===== src/rtl/uart_cmd_decoder_pkg.sv =====
// Shared definitions for the host command framer/deframer pair.
package uart_cmd_decoder_pkg;

  // Decoder FSM state encodings
  localparam logic [2:0] ST_HUNT    = 3'd0;
  localparam logic [2:0] ST_CMD     = 3'd1;
  localparam logic [2:0] ST_LEN     = 3'd2;
  localparam logic [2:0] ST_PAYLOAD = 3'd3;
  localparam logic [2:0] ST_CSUM    = 3'd4;

  // Default frame start marker
  localparam logic [7:0] DEFAULT_SYNC_WORD = 8'hA5;

  // Frame format: SYNC, CMD, LEN header, payload, one checksum word
  localparam int unsigned FRAME_HDR_WORDS = 3;
  localparam int unsigned FRAME_TRL_WORDS = 1;
  localparam int unsigned LEN_W           = 8;
  localparam int unsigned CSUM_W          = 8;

endpackage


===== src/rtl/uart_byte_timer.sv =====
// Saturating inter-word gap counter; expires when a gap reaches the limit.
module uart_byte_timer #(
  parameter int unsigned TIMEOUT_CYCLES = 200
) (
  input  logic clk,
  input  logic rst,
  input  logic clr,
  input  logic en,
  output logic expired_c
);

  localparam int unsigned CNT_W = $clog2(TIMEOUT_CYCLES);
  localparam logic [CNT_W-1:0] LAST = CNT_W'(TIMEOUT_CYCLES - 1);

  logic [CNT_W-1:0] count_q, count_d;

  // Next count: clear on a word or when disabled, otherwise count up and saturate
  always_comb begin
    count_d = count_q;
    if (clr || !en) begin
      count_d = '0;
    end else if (count_q != LAST) begin
      count_d = count_q + CNT_W'(1);
    end
  end

  // Counter register
  always_ff @(posedge clk) begin
    if (rst) begin
      count_q <= '0;
    end else begin
      count_q <= count_d;
    end
  end

  // A word arriving on the expiry cycle takes priority over the timeout
  assign expired_c = en && !clr && (count_q == LAST);

endmodule


===== src/rtl/uart_cmd_decoder.sv =====
// Assembles SYNC/CMD/LEN/payload/checksum frames from the UART receiver into command words.
module uart_cmd_decoder
  import uart_cmd_decoder_pkg::*;
#(
  parameter int unsigned WORD_SIZE      = 8,
  parameter int unsigned MAX_PAYLOAD    = 8,
  parameter logic [7:0]  SYNC_WORD      = DEFAULT_SYNC_WORD,
  parameter int unsigned TIMEOUT_CYCLES = 200
) (
  input  logic                             clk,
  input  logic                             rst,
  input  logic [WORD_SIZE-1:0]             din,
  input  logic                             din_valid,
  output logic [WORD_SIZE-1:0]             cmd_out,
  output logic [LEN_W-1:0]                 len_out,
  output logic [MAX_PAYLOAD*WORD_SIZE-1:0] payload_out,
  output logic                             cmd_valid,
  output logic                             err_checksum,
  output logic                             err_length,
  output logic                             err_timeout,
  output logic                             busy
);

  localparam int unsigned PAY_W = MAX_PAYLOAD * WORD_SIZE;

  // Working frame state
  logic [2:0]           state_q, state_d;
  logic [WORD_SIZE-1:0] cmd_q, cmd_d;
  logic [LEN_W-1:0]     len_q, len_d;
  logic [LEN_W-1:0]     idx_q, idx_d;
  logic [WORD_SIZE-1:0] csum_q, csum_d;
  logic [WORD_SIZE-1:0] wbuf_q [MAX_PAYLOAD];
  logic [WORD_SIZE-1:0] wbuf_d [MAX_PAYLOAD];

  // Output registers
  logic [WORD_SIZE-1:0] cmd_out_q, cmd_out_d;
  logic [LEN_W-1:0]     len_out_q, len_out_d;
  logic [PAY_W-1:0]     payload_out_q, payload_out_d;
  logic                 cmd_valid_q, cmd_valid_d;
  logic                 err_checksum_q, err_checksum_d;
  logic                 err_length_q, err_length_d;
  logic                 err_timeout_q, err_timeout_d;
  logic                 busy_q, busy_d;

  logic tmr_en_c;
  logic tmr_expired_c;

  assign tmr_en_c = (state_q != ST_HUNT);

  uart_byte_timer #(
    .TIMEOUT_CYCLES(TIMEOUT_CYCLES)
  ) u_timer (
    .clk      (clk),
    .rst      (rst),
    .clr      (din_valid),
    .en       (tmr_en_c),
    .expired_c(tmr_expired_c)
  );

  // Frame FSM: advances on each received word; timeout drops back to HUNT
  always_comb begin
    state_d        = state_q;
    cmd_d          = cmd_q;
    len_d          = len_q;
    idx_d          = idx_q;
    csum_d         = csum_q;
    wbuf_d         = wbuf_q;
    cmd_out_d      = cmd_out_q;
    len_out_d      = len_out_q;
    payload_out_d  = payload_out_q;
    cmd_valid_d    = 1'b0;
    err_checksum_d = 1'b0;
    err_length_d   = 1'b0;
    err_timeout_d  = 1'b0;

    if (din_valid) begin
      case (state_q)
        ST_HUNT: begin
          if (din == WORD_SIZE'(SYNC_WORD)) begin
            state_d = ST_CMD;
          end
        end
        ST_CMD: begin
          cmd_d   = din;
          csum_d  = din;
          state_d = ST_LEN;
        end
        ST_LEN: begin
          if (din > WORD_SIZE'(MAX_PAYLOAD)) begin
            err_length_d = 1'b1;
            state_d      = ST_HUNT;
          end else begin
            len_d   = LEN_W'(din);
            csum_d  = csum_q ^ din;
            idx_d   = '0;
            state_d = (din == '0) ? ST_CSUM : ST_PAYLOAD;
          end
        end
        ST_PAYLOAD: begin
          for (int i = 0; i < int'(MAX_PAYLOAD); i++) begin
            if (idx_q == LEN_W'(i)) begin
              wbuf_d[i] = din;
            end
          end
          csum_d = csum_q ^ din;
          idx_d  = idx_q + LEN_W'(1);
          if (idx_q == len_q - LEN_W'(1)) begin
            state_d = ST_CSUM;
          end
        end
        ST_CSUM: begin
          if (din == csum_q) begin
            cmd_out_d = cmd_q;
            len_out_d = len_q;
            for (int i = 0; i < int'(MAX_PAYLOAD); i++) begin
              payload_out_d[i*WORD_SIZE +: WORD_SIZE] =
                (LEN_W'(i) < len_q) ? wbuf_q[i] : '0;
            end
            cmd_valid_d = 1'b1;
          end else begin
            err_checksum_d = 1'b1;
          end
          state_d = ST_HUNT;
        end
        default: begin
          state_d = ST_HUNT;
        end
      endcase
    end else if (tmr_expired_c) begin
      err_timeout_d = 1'b1;
      state_d       = ST_HUNT;
    end

    busy_d = (state_d != ST_HUNT);
  end

  // State, working buffer and output registers
  always_ff @(posedge clk) begin
    if (rst) begin
      state_q        <= ST_HUNT;
      cmd_q          <= '0;
      len_q          <= '0;
      idx_q          <= '0;
      csum_q         <= '0;
      for (int i = 0; i < int'(MAX_PAYLOAD); i++) begin
        wbuf_q[i] <= '0;
      end
      cmd_out_q      <= '0;
      len_out_q      <= '0;
      payload_out_q  <= '0;
      cmd_valid_q    <= 1'b0;
      err_checksum_q <= 1'b0;
      err_length_q   <= 1'b0;
      err_timeout_q  <= 1'b0;
      busy_q         <= 1'b0;
    end else begin
      state_q        <= state_d;
      cmd_q          <= cmd_d;
      len_q          <= len_d;
      idx_q          <= idx_d;
      csum_q         <= csum_d;
      wbuf_q         <= wbuf_d;
      cmd_out_q      <= cmd_out_d;
      len_out_q      <= len_out_d;
      payload_out_q  <= payload_out_d;
      cmd_valid_q    <= cmd_valid_d;
      err_checksum_q <= err_checksum_d;
      err_length_q   <= err_length_d;
      err_timeout_q  <= err_timeout_d;
      busy_q         <= busy_d;
    end
  end

  assign cmd_out      = cmd_out_q;
  assign len_out      = len_out_q;
  assign payload_out  = payload_out_q;
  assign cmd_valid    = cmd_valid_q;
  assign err_checksum = err_checksum_q;
  assign err_length   = err_length_q;
  assign err_timeout  = err_timeout_q;
  assign busy         = busy_q;

endmodule


===== config.mk =====
export PLATFORM = asap7
export DESIGN_NAME = uart_cmd_decoder
export DESIGN_NICKNAME = d
export VERILOG_FILES = /design/src/rtl/uart_cmd_decoder_pkg.sv /design/src/rtl/uart_byte_timer.sv /design/src/rtl/uart_cmd_decoder.sv
export SDC_FILE = /design/constraint.sdc
export NUM_CORES = 1
export LEC_CHECK = 0
export ABC_CLOCK_PERIOD_IN_PS = 410
export BUFFER_PORTS_ARGS = -buffer_cell BUFx2_ASAP7_75t_R
export CORE_MARGIN = 1
export CORE_UTILIZATION = 52
export CORNER = TC
export DETAILED_ROUTE_END_ITERATION = 8
export PLACE_DENSITY = 0.82
export SLEW_MARGIN = 5
export SYNTH_ARGS = -nofsm -noshare
export SYNTH_HDL_FRONTEND = slang
export SYNTH_SLANG_ARGS = --single-unit

===== constraint.sdc =====
# times in ps, capacitances in fF
create_clock -name clk -period 410 [get_ports clk]
set_clock_uncertainty 20 [all_clocks]
set_input_delay 82 -clock clk [delete_from_list [all_inputs] [get_ports clk]]
set_output_delay 82 -clock clk [all_outputs]
set_load 2 [all_outputs]

==> flow_metrics.py, run 1 <==
metrics = {
    "global_routing": {
        "grt-ovfl-total": 0,
        "grt_max_degree": 64,
        "first_global_vias": 7043,
        "track_usage_pct": 9.076,
        "grt_pass1_wl_um": 3525,
    },
    "setup_path": {
        "cp_max_fo": 17,
        "slowest_stage": "DFFHQNx1",
        "path_class": "reg2reg",
        "arrival_ps": 422,
        "cp_top_family": "simple AND/OR/NAND/NOR gates",
        "reg2reg_to": "payload_out[19]",
        "critPathCaptureType": "flop",
        "path_buf_inv": 1,
        "r2r_cells": 6,
        "reg2reg_from": "csum_q[5]",
        "max_stage_delay_ps": 69,
        "cp-start-kind": "flop",
        "crit_chain": "XNOR2x1, OR5x1, OR4x1, BUFx3, OR3x1, OAI22x1",
        "required_ps": 457,
        "rrSetupSlack_ps": 35,
        "worst-path-stages": 6,
    },
    "die": {
        "die-area_um2": 294.3,
        "die_x_um": 17.16,
        "start_util_pct": 53.20,
        "dieHeight_um": 17.16,
        "pin_count": 96,
        "row_count": 55,
        "coreArea_um2": 224.5,
    },
    "drt": {
        "dr_wl_m3_um": 1122,
        "top_layer_used": "M5",
        "via_per_inst": 7.431,
        "first_pass_iters": 4,
        "drtIter0Drc": 252,
        "wl_um": 2239,
        "detail_route.wl_per_cell_um": 2.096,
        "m4_length_um": 195,
        "wl_m2_um": 862,
        "drc": 0,
        "final_antenna_net_count": 0,
        "vias": 7936,
    },
    "synthesis": {
        "yosysMostFrequentCell": "DFFHQNx1",
        "avgSynthCellArea_um2": 0.1371,
        "syn_inst": 871,
        "syn_area_um2": 119.5,
        "ys_top_cells_by_count": "DFFHQNx1 (192), NAND2x1 (112), INVx1 (108)",
        "synth_nets": 882,
        "async_reset_ff_share_pct": 0,
        "synth_area_leaders": "DFFHQNx1 (47%), OA211x2 (9.9%), NAND2x1 (8.2%), OAI22x1 (5.9%), INVx1 (4.0%)",
        "synthFlopType": "DFFHQNx1",
        "ys_seq_area_share_pct": 46.87,
        "synth_cell_types": 30,
        "ys_ff_latch": 192,
        "synth_top_cell_by_area": "DFFHQNx1",
        "synthDominantCellAreaShare_pct": 46.87,
        "yosysWarnings": 1,
    },
    "pwr": {
        "ir_drop_mv": 3.124,
        "combPwrFrac_pct": 2.6,
        "p_leak_nw": 132.2,
        "power.internal_mw": 0.8351,
        "clkPwrFrac_pct": 45.3,
        "swShare_pct": 21.38,
        "sequentialPowerShare_pct": 52.2,
        "p_switching_mw": 0.2272,
        "power.density_nw_per_um2": 7999,
    },
    "outcome": {
        "status": "complete, no violations",
    },
    "timing": {
        "hold_slack_ps": 14.35,
        "setup_viol_count_final": 0,
        "fin_setup_tns_ps": 0,
        "hold_violations": 0,
        "slew-limit-headroom_pct": 53.80,
        "rsz0062_at_grt": "no",
        "fmax_ghz": 2.664,
        "final.period_utilization_pct": 91.54,
        "drv_slew": 0,
        "worst_pin_slew_ps": 147.8,
        "period_needed_ps": 375.3,
    },
    "finish": {
        "drive_gt1_share_pct": 34.45,
        "postLayoutCoreUtil_pct": 59.15,
        "areaGrowthSynthToFinish_pct": 11.18,
        "fin_cells": 1068,
        "fin_area_um2": 132.8,
        "n_antenna_cell": 0,
        "final_net_count": 956,
    },
    "clock_tree": {
        "clk_pin_slew_ps": 18,
        "clock_path_buffers": 2,
        "clock_latency_ps": 86,
        "cts.sinks": 192,
        "tritoncts": "done",
        "numCtsBuffers": 17,
        "cts-root-buf": "BUFx4",
        "htreeDepth": 4,
    },
    "placed_design": {
        "place_congestion": 0.5799,
        "dp.cells": 1035,
        "dpl.hpwl_um": 1508,
        "dpl_cell_area_um2": 126.4,
        "io_buffers": 95,
    },
    "worst_hold_path": {
        "min_to": "wbuf_q[56]",
        "worstHoldStart": "din[0]",
        "whs_path_depth": 2,
        "hp-class": "in2reg",
    },
    "flow_run": {
        "max_cap_violations": 0,
    },
}
-- placed cells by master, fill, tap and decap left out, drive strengths merged --
master	Yosys	routed
AND2	19	19
OAI21	7	7
OR4	11	11
XNOR2	9	9
AND5	1	1
AND4	14	14
OR2	6	6
AO21	22	22
AOI21	11	11
OR3	34	34
OA31	1	1
OA21	29	29
CKINVDC	0	2
XOR2	7	7
OR5	4	4
AND3	16	16
AO32	8	8
OAI22	48	48
NOR2	37	37
BUF	71	152
NOR3	2	2
DFFHQN	192	192
INV	109	113
NAND2	112	112
OA211	101	101
-- timing repair --
action / CTS / global route
setup endpoints to repair: 0 / 0
hold buffers: 0 / 1
hold endpoints to repair: 0 / 1
setup buffers: 0 / 0
gates resized for setup: 0 / 0
-- power groups by stage --
stage	Sequential [mW]	Combinational (mW)	Clock [mW]
2_1_floorplan	0.575	0.0198	0
3_3_place_gp	0.575	0.0270	0
3_5_place_dp	0.575	0.0270	0
4_1_cts	0.555	0.0271	0.481
5_1_grt	0.553	0.0283	0.497
6_report	0.554	0.0273	0.481
-- worst max path at each step --
stage	startpoint	endpoint
floorplan	din_valid	wbuf_q[45]
global placement	din[6]	payload_out[19]
detailed placement	din[6]	payload_out[19]
CTS	csum_q[5]	payload_out[19]
global route	csum_q[5]	payload_out[22]
finish	csum_q[5]	payload_out[19]
-- logic make-up after synthesis --
family | Yosys count | share of synthesized area (%)
compound gates | 227 | 22.53
xor+xnor | 16 | 2.185
buf+inv | 180 | 9.069
flops | 192 | 46.87
simple gates | 256 | 19.35
-- per-stage QoR --
stage | setup slack [ps] | total power, mW
after floorplan | 53.42 | 0.5944
after global placement | 17.78 | 0.6016
after detailed placement | 14.80 | 0.6015
after CTS | 39.16 | 1.063
after global routing | 28.79 | 1.078
final | 34.69 | 1.062
-- layout make-up --
class | count | area [µm²]
fill | 1042 | 91.72
sequential | 192 | 55.99
multi-input combinational | 499 | 52.63
timing repair buffer | 126 | 9.856
clock buffer | 26 | 5.278
inverter | 109 | 4.811
tap | 110 | 3.208
clock inverter | 6 | 1.035
-- routing by layer --
layer / track usage [%] / vias up
M1: - / 3097
M2: 21.49 / 4305
M3: 18.42 / 455
M4: 1.994 / 79
M5: 2.211 / 0
M6: 0 / 0
M7: 0 / -
Note: power is estimated with default switching activity, not from simulation.
==> run 2, diff against run 1 <==
CORE_MARGIN = 0.5   (was 1)
==> run 2 against run 1 <==
  * Routed wire length is 2.2% lower
  * Global-route usage rose by 1.2 points
  * Via count increased by 0.29%
  * Total power rose by 0.30%
  * Sequential power hardly changed
  * Register-to-register slack improved by 4 ps
  * First-iteration DRC count decreased by 14%
  * Core utilization is 0.42 points higher
  * Largest cell class unchanged
  * Final area rose by 0.35%
  * Final cell count unchanged
  * Sequential share of layout area shrank 0.15 points
==> flow_metrics.py, run 2 (synthesized netlist as in run 1, its figures left out) <==
metrics = {
    "timing": {
        "drv_slew": 0,
        "fin_ws_ps": 38.26,
        "fmax_ghz": 2.690,
        "setup_viol_count_final": 0,
        "slew-limit-headroom_pct": 52.02,
        "period_needed_ps": 371.7,
        "fin_setup_tns_ps": 0,
        "rsz0062_at_grt": "no",
        "worst_pin_slew_ps": 153.5,
        "hold_slack_ps": 12.55,
        "final.period_utilization_pct": 90.67,
        "hold_violations": 0,
    },
    "die": {
        "pin_count": 96,
        "row_count": 55,
        "die_x_um": 16.16,
        "die-area_um2": 261.0,
        "start_util_pct": 53.39,
        "coreArea_um2": 223.7,
        "dieHeight_um": 16.16,
    },
    "setup_path": {
        "required_ps": 458,
        "cp-start-kind": "flop",
        "cp_max_fo": 8,
        "arrival_ps": 420,
        "path_class": "reg2reg",
        "critPathCaptureType": "flop",
    },
    "global_routing": {
        "grt-ovfl-total": 0,
        "grtUsagem2_pct": 24.46,
        "grt.busiest_layer": "M2",
        "track_usage_pct": 10.24,
        "first_global_vias": 7234,
        "groute.layer.m4.usage_pct": 2.962,
        "grt.m3_usage_pct": 20.32,
        "grt_max_degree": 90,
        "grt_pass1_wl_um": 3502,
    },
    "drt": {
        "wl_um": 2189,
        "drc": 0,
        "drtIter0Drc": 216,
        "detail_route.wl_per_cell_um": 2.050,
        "via_per_inst": 7.452,
        "final_antenna_net_count": 0,
        "vias": 7959,
        "first_pass_iters": 4,
    },
    "pwr": {
        "ir_drop_mv": 3.599,
        "p_leak_nw": 132.3,
        "clkPwrFrac_pct": 45.5,
        "power.internal_mw": 0.8200,
        "power.density_nw_per_um2": 7995,
        "sequentialPowerShare_pct": 51.9,
        "combPwrFrac_pct": 2.6,
        "swShare_pct": 23.03,
        "p_switching_mw": 0.2455,
    },
    "clock_tree": {
        "clock_path_buffers": 2,
        "htreeDepth": 4,
        "cts_resized": 0,
        "cts.sinks": 192,
        "tritoncts": "done",
        "numCtsBuffers": 17,
        "hold_buffers": 0,
        "clk_pin_slew_ps": 19,
        "cts_setup_buffers": 0,
        "clock_latency_ps": 88,
        "cts-root-buf": "BUFx4",
    },
    "finish": {
        "final_net_count": 956,
        "seqCellArea_um2": 55.99,
        "areaGrowthSynthToFinish_pct": 11.57,
        "final_common_cell": "DFFHQNx1",
        "drive_gt1_share_pct": 34.45,
        "fin_cells": 1068,
        "n_antenna_cell": 0,
        "final_cell_mix": "DFFHQNx1 (192), NAND2x1 (112), INVx1 (107)",
        "fillers": 1105,
        "fin_area_um2": 133.3,
        "multi_input_area_um2": 52.63,
    },
    "placed_design": {
        "place_congestion": 0.5627,
        "dp_slack_ps": 15.42,
        "dpl_cell_area_um2": 126.5,
        "dpl.hpwl_um": 1466,
        "dp.cells": 1035,
        "io_buffers": 95,
    },
    "worst_hold_path": {
        "hp-class": "in2reg",
    },
    "flow_run": {
        "max_cap_violations": 0,
    },
    "outcome": {
        "status": "complete, no violations",
    },
}
## run 2: power groups by stage
stage               Combinational, mW  Clock [mW]  Sequential (mW)
global route                   0.0284       0.503            0.553
detailed placement             0.0271           0            0.575
finish                         0.0274       0.485            0.553
floorplan                      0.0198           0            0.575
global placement               0.0270           0            0.575
CTS                            0.0272       0.486            0.554
## run 2: final cells by class
cell class | instances | share of cell area, %
Inverter | 109 | 3.610
Tap cell | 110 | 2.407
Sequential cell | 192 | 42.01
Multi-Input combinational cell | 499 | 39.49
Clock inverter | 10 | 1.499
Timing Repair Buffer | 126 | 7.439
Clock buffer | 22 | 3.544
## run 2: metrics by stage
step	util, %	power, mW
floorplan	-	0.5944
global route	59.57	1.084
detailed placement	56.53	0.6016
global placement	56.53	0.6016
finish	59.57	1.066
CTS	59.54	1.068
## run 2: critical path: stages (launching register included)
cell      delay [ps]
DFFHQNx1          69
XNOR2x1           29
OR5x1             54
OR4x1             58
OR2x2             39
AO21x1            53
OAI22x1           26
## run 2: final timing paths
kind         cells past startpoint               to        from  slack (ps)
max                              6  payload_out[25]   csum_q[6]          38
min                              2       wbuf_q[63]      din[7]          13
max reg2reg                      6  payload_out[25]   csum_q[6]          38
min reg2reg                      1   payload_out[3]  wbuf_q[59]          29
## run 2: layer usage
layer  part of all wire, %  wire [µm]  up-vias
M3                      49       1078      496
M1                       -          -     3096
M7                       0          0        -
M4                      10        224       76
M6                       0          0        0
M5                     2.4         53        0
M2                      38        832     4291
==> run 3, diff against run 2 <==
BUFFER_PORTS_ARGS = default   (was -buffer_cell BUFx2_ASAP7_75t_R)
DONT_BUFFER_PORTS = 1   (was default)
PLACE_DENSITY = 0.79   (was 0.82)
==> run 3 against run 2 <==
  * Final area fell by 5.5%
  * Fmax fell by 0.55%
  * Non-clock buffer count fell by 89
  * Largest cell class unchanged
  * Worst setup slack got worse by 2.1 ps
  * Global-route usage fell by 0.19 points
  * Register-to-register slack got worse by 2 ps
  * Combinational power fell by 18%
  * Die area did not move
  * Clock power barely moved
  * Final cell count fell by 8.3%
  * Highest routed layer is now M7
  * Core utilization fell by 3.3 points
  * Critical path type unchanged
  * Routed wire length rose by 0.46%
==> flow_metrics.py, run 3 (synthesized netlist as in run 1, its figures left out) <==
metrics = {
    "drt": {
        "final_antenna_net_count": 0,
        "drtIter0Drc": 214,
        "first_pass_iters": 4,
        "detail_route.wl_per_cell_um": 2.246,
        "vias": 7562,
        "via_per_inst": 7.724,
        "wl_um": 2199,
        "drc": 0,
    },
    "clock_tree": {
        "cts-root-buf": "BUFx4",
        "tritoncts": "done",
        "clk_pin_slew_ps": 17,
        "cts.sinks": 192,
        "cts_setup_buffers": 0,
        "cts_resized": 0,
        "clock_latency_ps": 88,
        "clock_path_buffers": 2,
        "numCtsBuffers": 17,
        "htreeDepth": 4,
    },
    "setup_path": {
        "arrival_ps": 418,
        "crit_chain": "XNOR2x1, OR5x1, OR4x1, BUFx6f, OR3x1, OAI22x1",
        "max_stage_delay_ps": 68,
        "path_class": "reg2reg",
        "path_buf_inv": 1,
        "required_ps": 454,
        "critPathCaptureType": "flop",
        "worstSetupStartpoint": "csum_q[5]",
        "cp_max_fo": 21,
        "reg2reg_to": "payload_out[19]",
        "cp-start-kind": "flop",
        "cp_top_family": "simple AND/OR/NAND/NOR gates",
        "rrSetupSlack_ps": 36,
        "reg2reg_from": "csum_q[5]",
        "r2r_cells": 6,
        "slowest_stage": "DFFHQNx1",
    },
    "worst_hold_path": {
        "whs_path_depth": 3,
        "worstHoldStart": "din_valid",
        "min_to": "err_checksum",
        "hp-class": "in2reg",
    },
    "finish": {
        "areaGrowthSynthToFinish_pct": 5.419,
        "final_cell_mix": "DFFHQNx1 (192), NAND2x1 (112), INVx1 (107)",
        "seqCellArea_um2": 55.99,
        "fillers": 1097,
        "drive_gt1_share_pct": 27.73,
        "final_common_cell": "DFFHQNx1",
        "multi_input_area_um2": 52.63,
        "n_antenna_cell": 0,
        "fin_cells": 979,
        "final_net_count": 867,
    },
    "global_routing": {
        "grt-ovfl-total": 0,
        "first_global_vias": 6612,
        "track_usage_pct": 10.05,
        "grt_max_degree": 54,
        "grt_pass1_wl_um": 3381,
    },
    "timing": {
        "final.period_utilization_pct": 91.17,
        "setup_viol_count_final": 0,
        "fmax_ghz": 2.675,
        "drv_slew": 0,
        "slew-limit-headroom_pct": 46.66,
        "hold_violations": 0,
        "fin_setup_tns_ps": 0,
        "worst_pin_slew_ps": 170.7,
        "period_needed_ps": 373.8,
        "rsz0062_at_grt": "no",
    },
    "placed_design": {
        "place_congestion": 0.5373,
        "dpl.hpwl_um": 1397,
        "io_buffers": 0,
        "dp.cells": 928,
    },
    "pwr": {
        "power_mw": 1.063,
        "power.density_nw_per_um2": 8445,
        "ir_drop_mv": 3.914,
        "p_leak_nw": 120.1,
    },
    "die": {
        "row_count": 55,
        "pin_count": 96,
        "coreArea_um2": 223.7,
        "start_util_pct": 53.39,
        "dieHeight_um": 16.16,
        "die_x_um": 16.16,
        "die-area_um2": 261.0,
    },
    "outcome": {
        "status": "complete, no violations",
    },
    "flow_run": {
        "max_cap_violations": 0,
    },
}
[run 3: cell types whose count changed in the layout (fill, tap and decap cells not counted), moves of 2 or more]
cell / delta
BUFx4f: +2
BUFx3: -11
BUFx10: -2
INVx8: -2
CKINVDCx5p33: -2
INVx3: +2
BUFx2: -76
[run 3: per-layer routing]
metal	wire length (µm)	share of wire, %	up-vias	GRT usage (%)
M3	1043	47	459	18.50
M7	1	0.045	-	0.06536
M4	225	10	78	3.217
M2	865	39	4100	24.97
M6	0	0	2	0
M1	-	-	2921	-
M5	62	2.8	2	2.788
[run 3: timing repair]
item	in CTS	in global routing
hold endpoints to repair	105	8
setup endpoints to repair	0	0
hold buffers	11	8
[run 3: how the worst max path moves through the flow]
stage	end	slack, ps	depth (start not counted)
after global routing	payload_out[19]	27	6
after floorplan	wbuf_q[45]	53	9
after CTS	payload_out[19]	43	6
final	payload_out[19]	36	6
after global placement	payload_out[16]	41	6
after detailed placement	payload_out[19]	39	6
[run 3: worst reg2reg max path: stages (launching register included)]
cell,delay (ps)
DFFHQNx1,68
XNOR2x1,30
OR5x1,51
OR4x1,52
BUFx6f,35
OR3x1,66
OAI22x1,28
[run 3: cell type report]
class	count	area share (%)
Multi-Input combinational cell	499	41.80
Clock inverter	7	0.7063
Inverter	109	3.821
Sequential cell	192	44.46
Tap cell	110	2.547
Clock buffer	25	4.180
Timing Repair Buffer	37	2.489
[run 3: where the power goes]
part | switching, mW | internal [mW]
Sequential | 0.0000622 | 0.554
Combinational | 0.0168 | 0.00564
Clock | 0.210 | 0.277
[run 3: through the flow]
step                setup WS (ps)  hold slack, ps  utilization, %  area [µm²]
detailed placement          39.14           32.61           52.92       118.4
global route                27.20           9.307           56.29       125.9
floorplan                   53.42           30.87               -       119.5
CTS                         43.11          0.1434           56.02       125.3
finish                      36.21           11.52           56.29       125.9
global placement            41.38           32.43           52.92       118.4
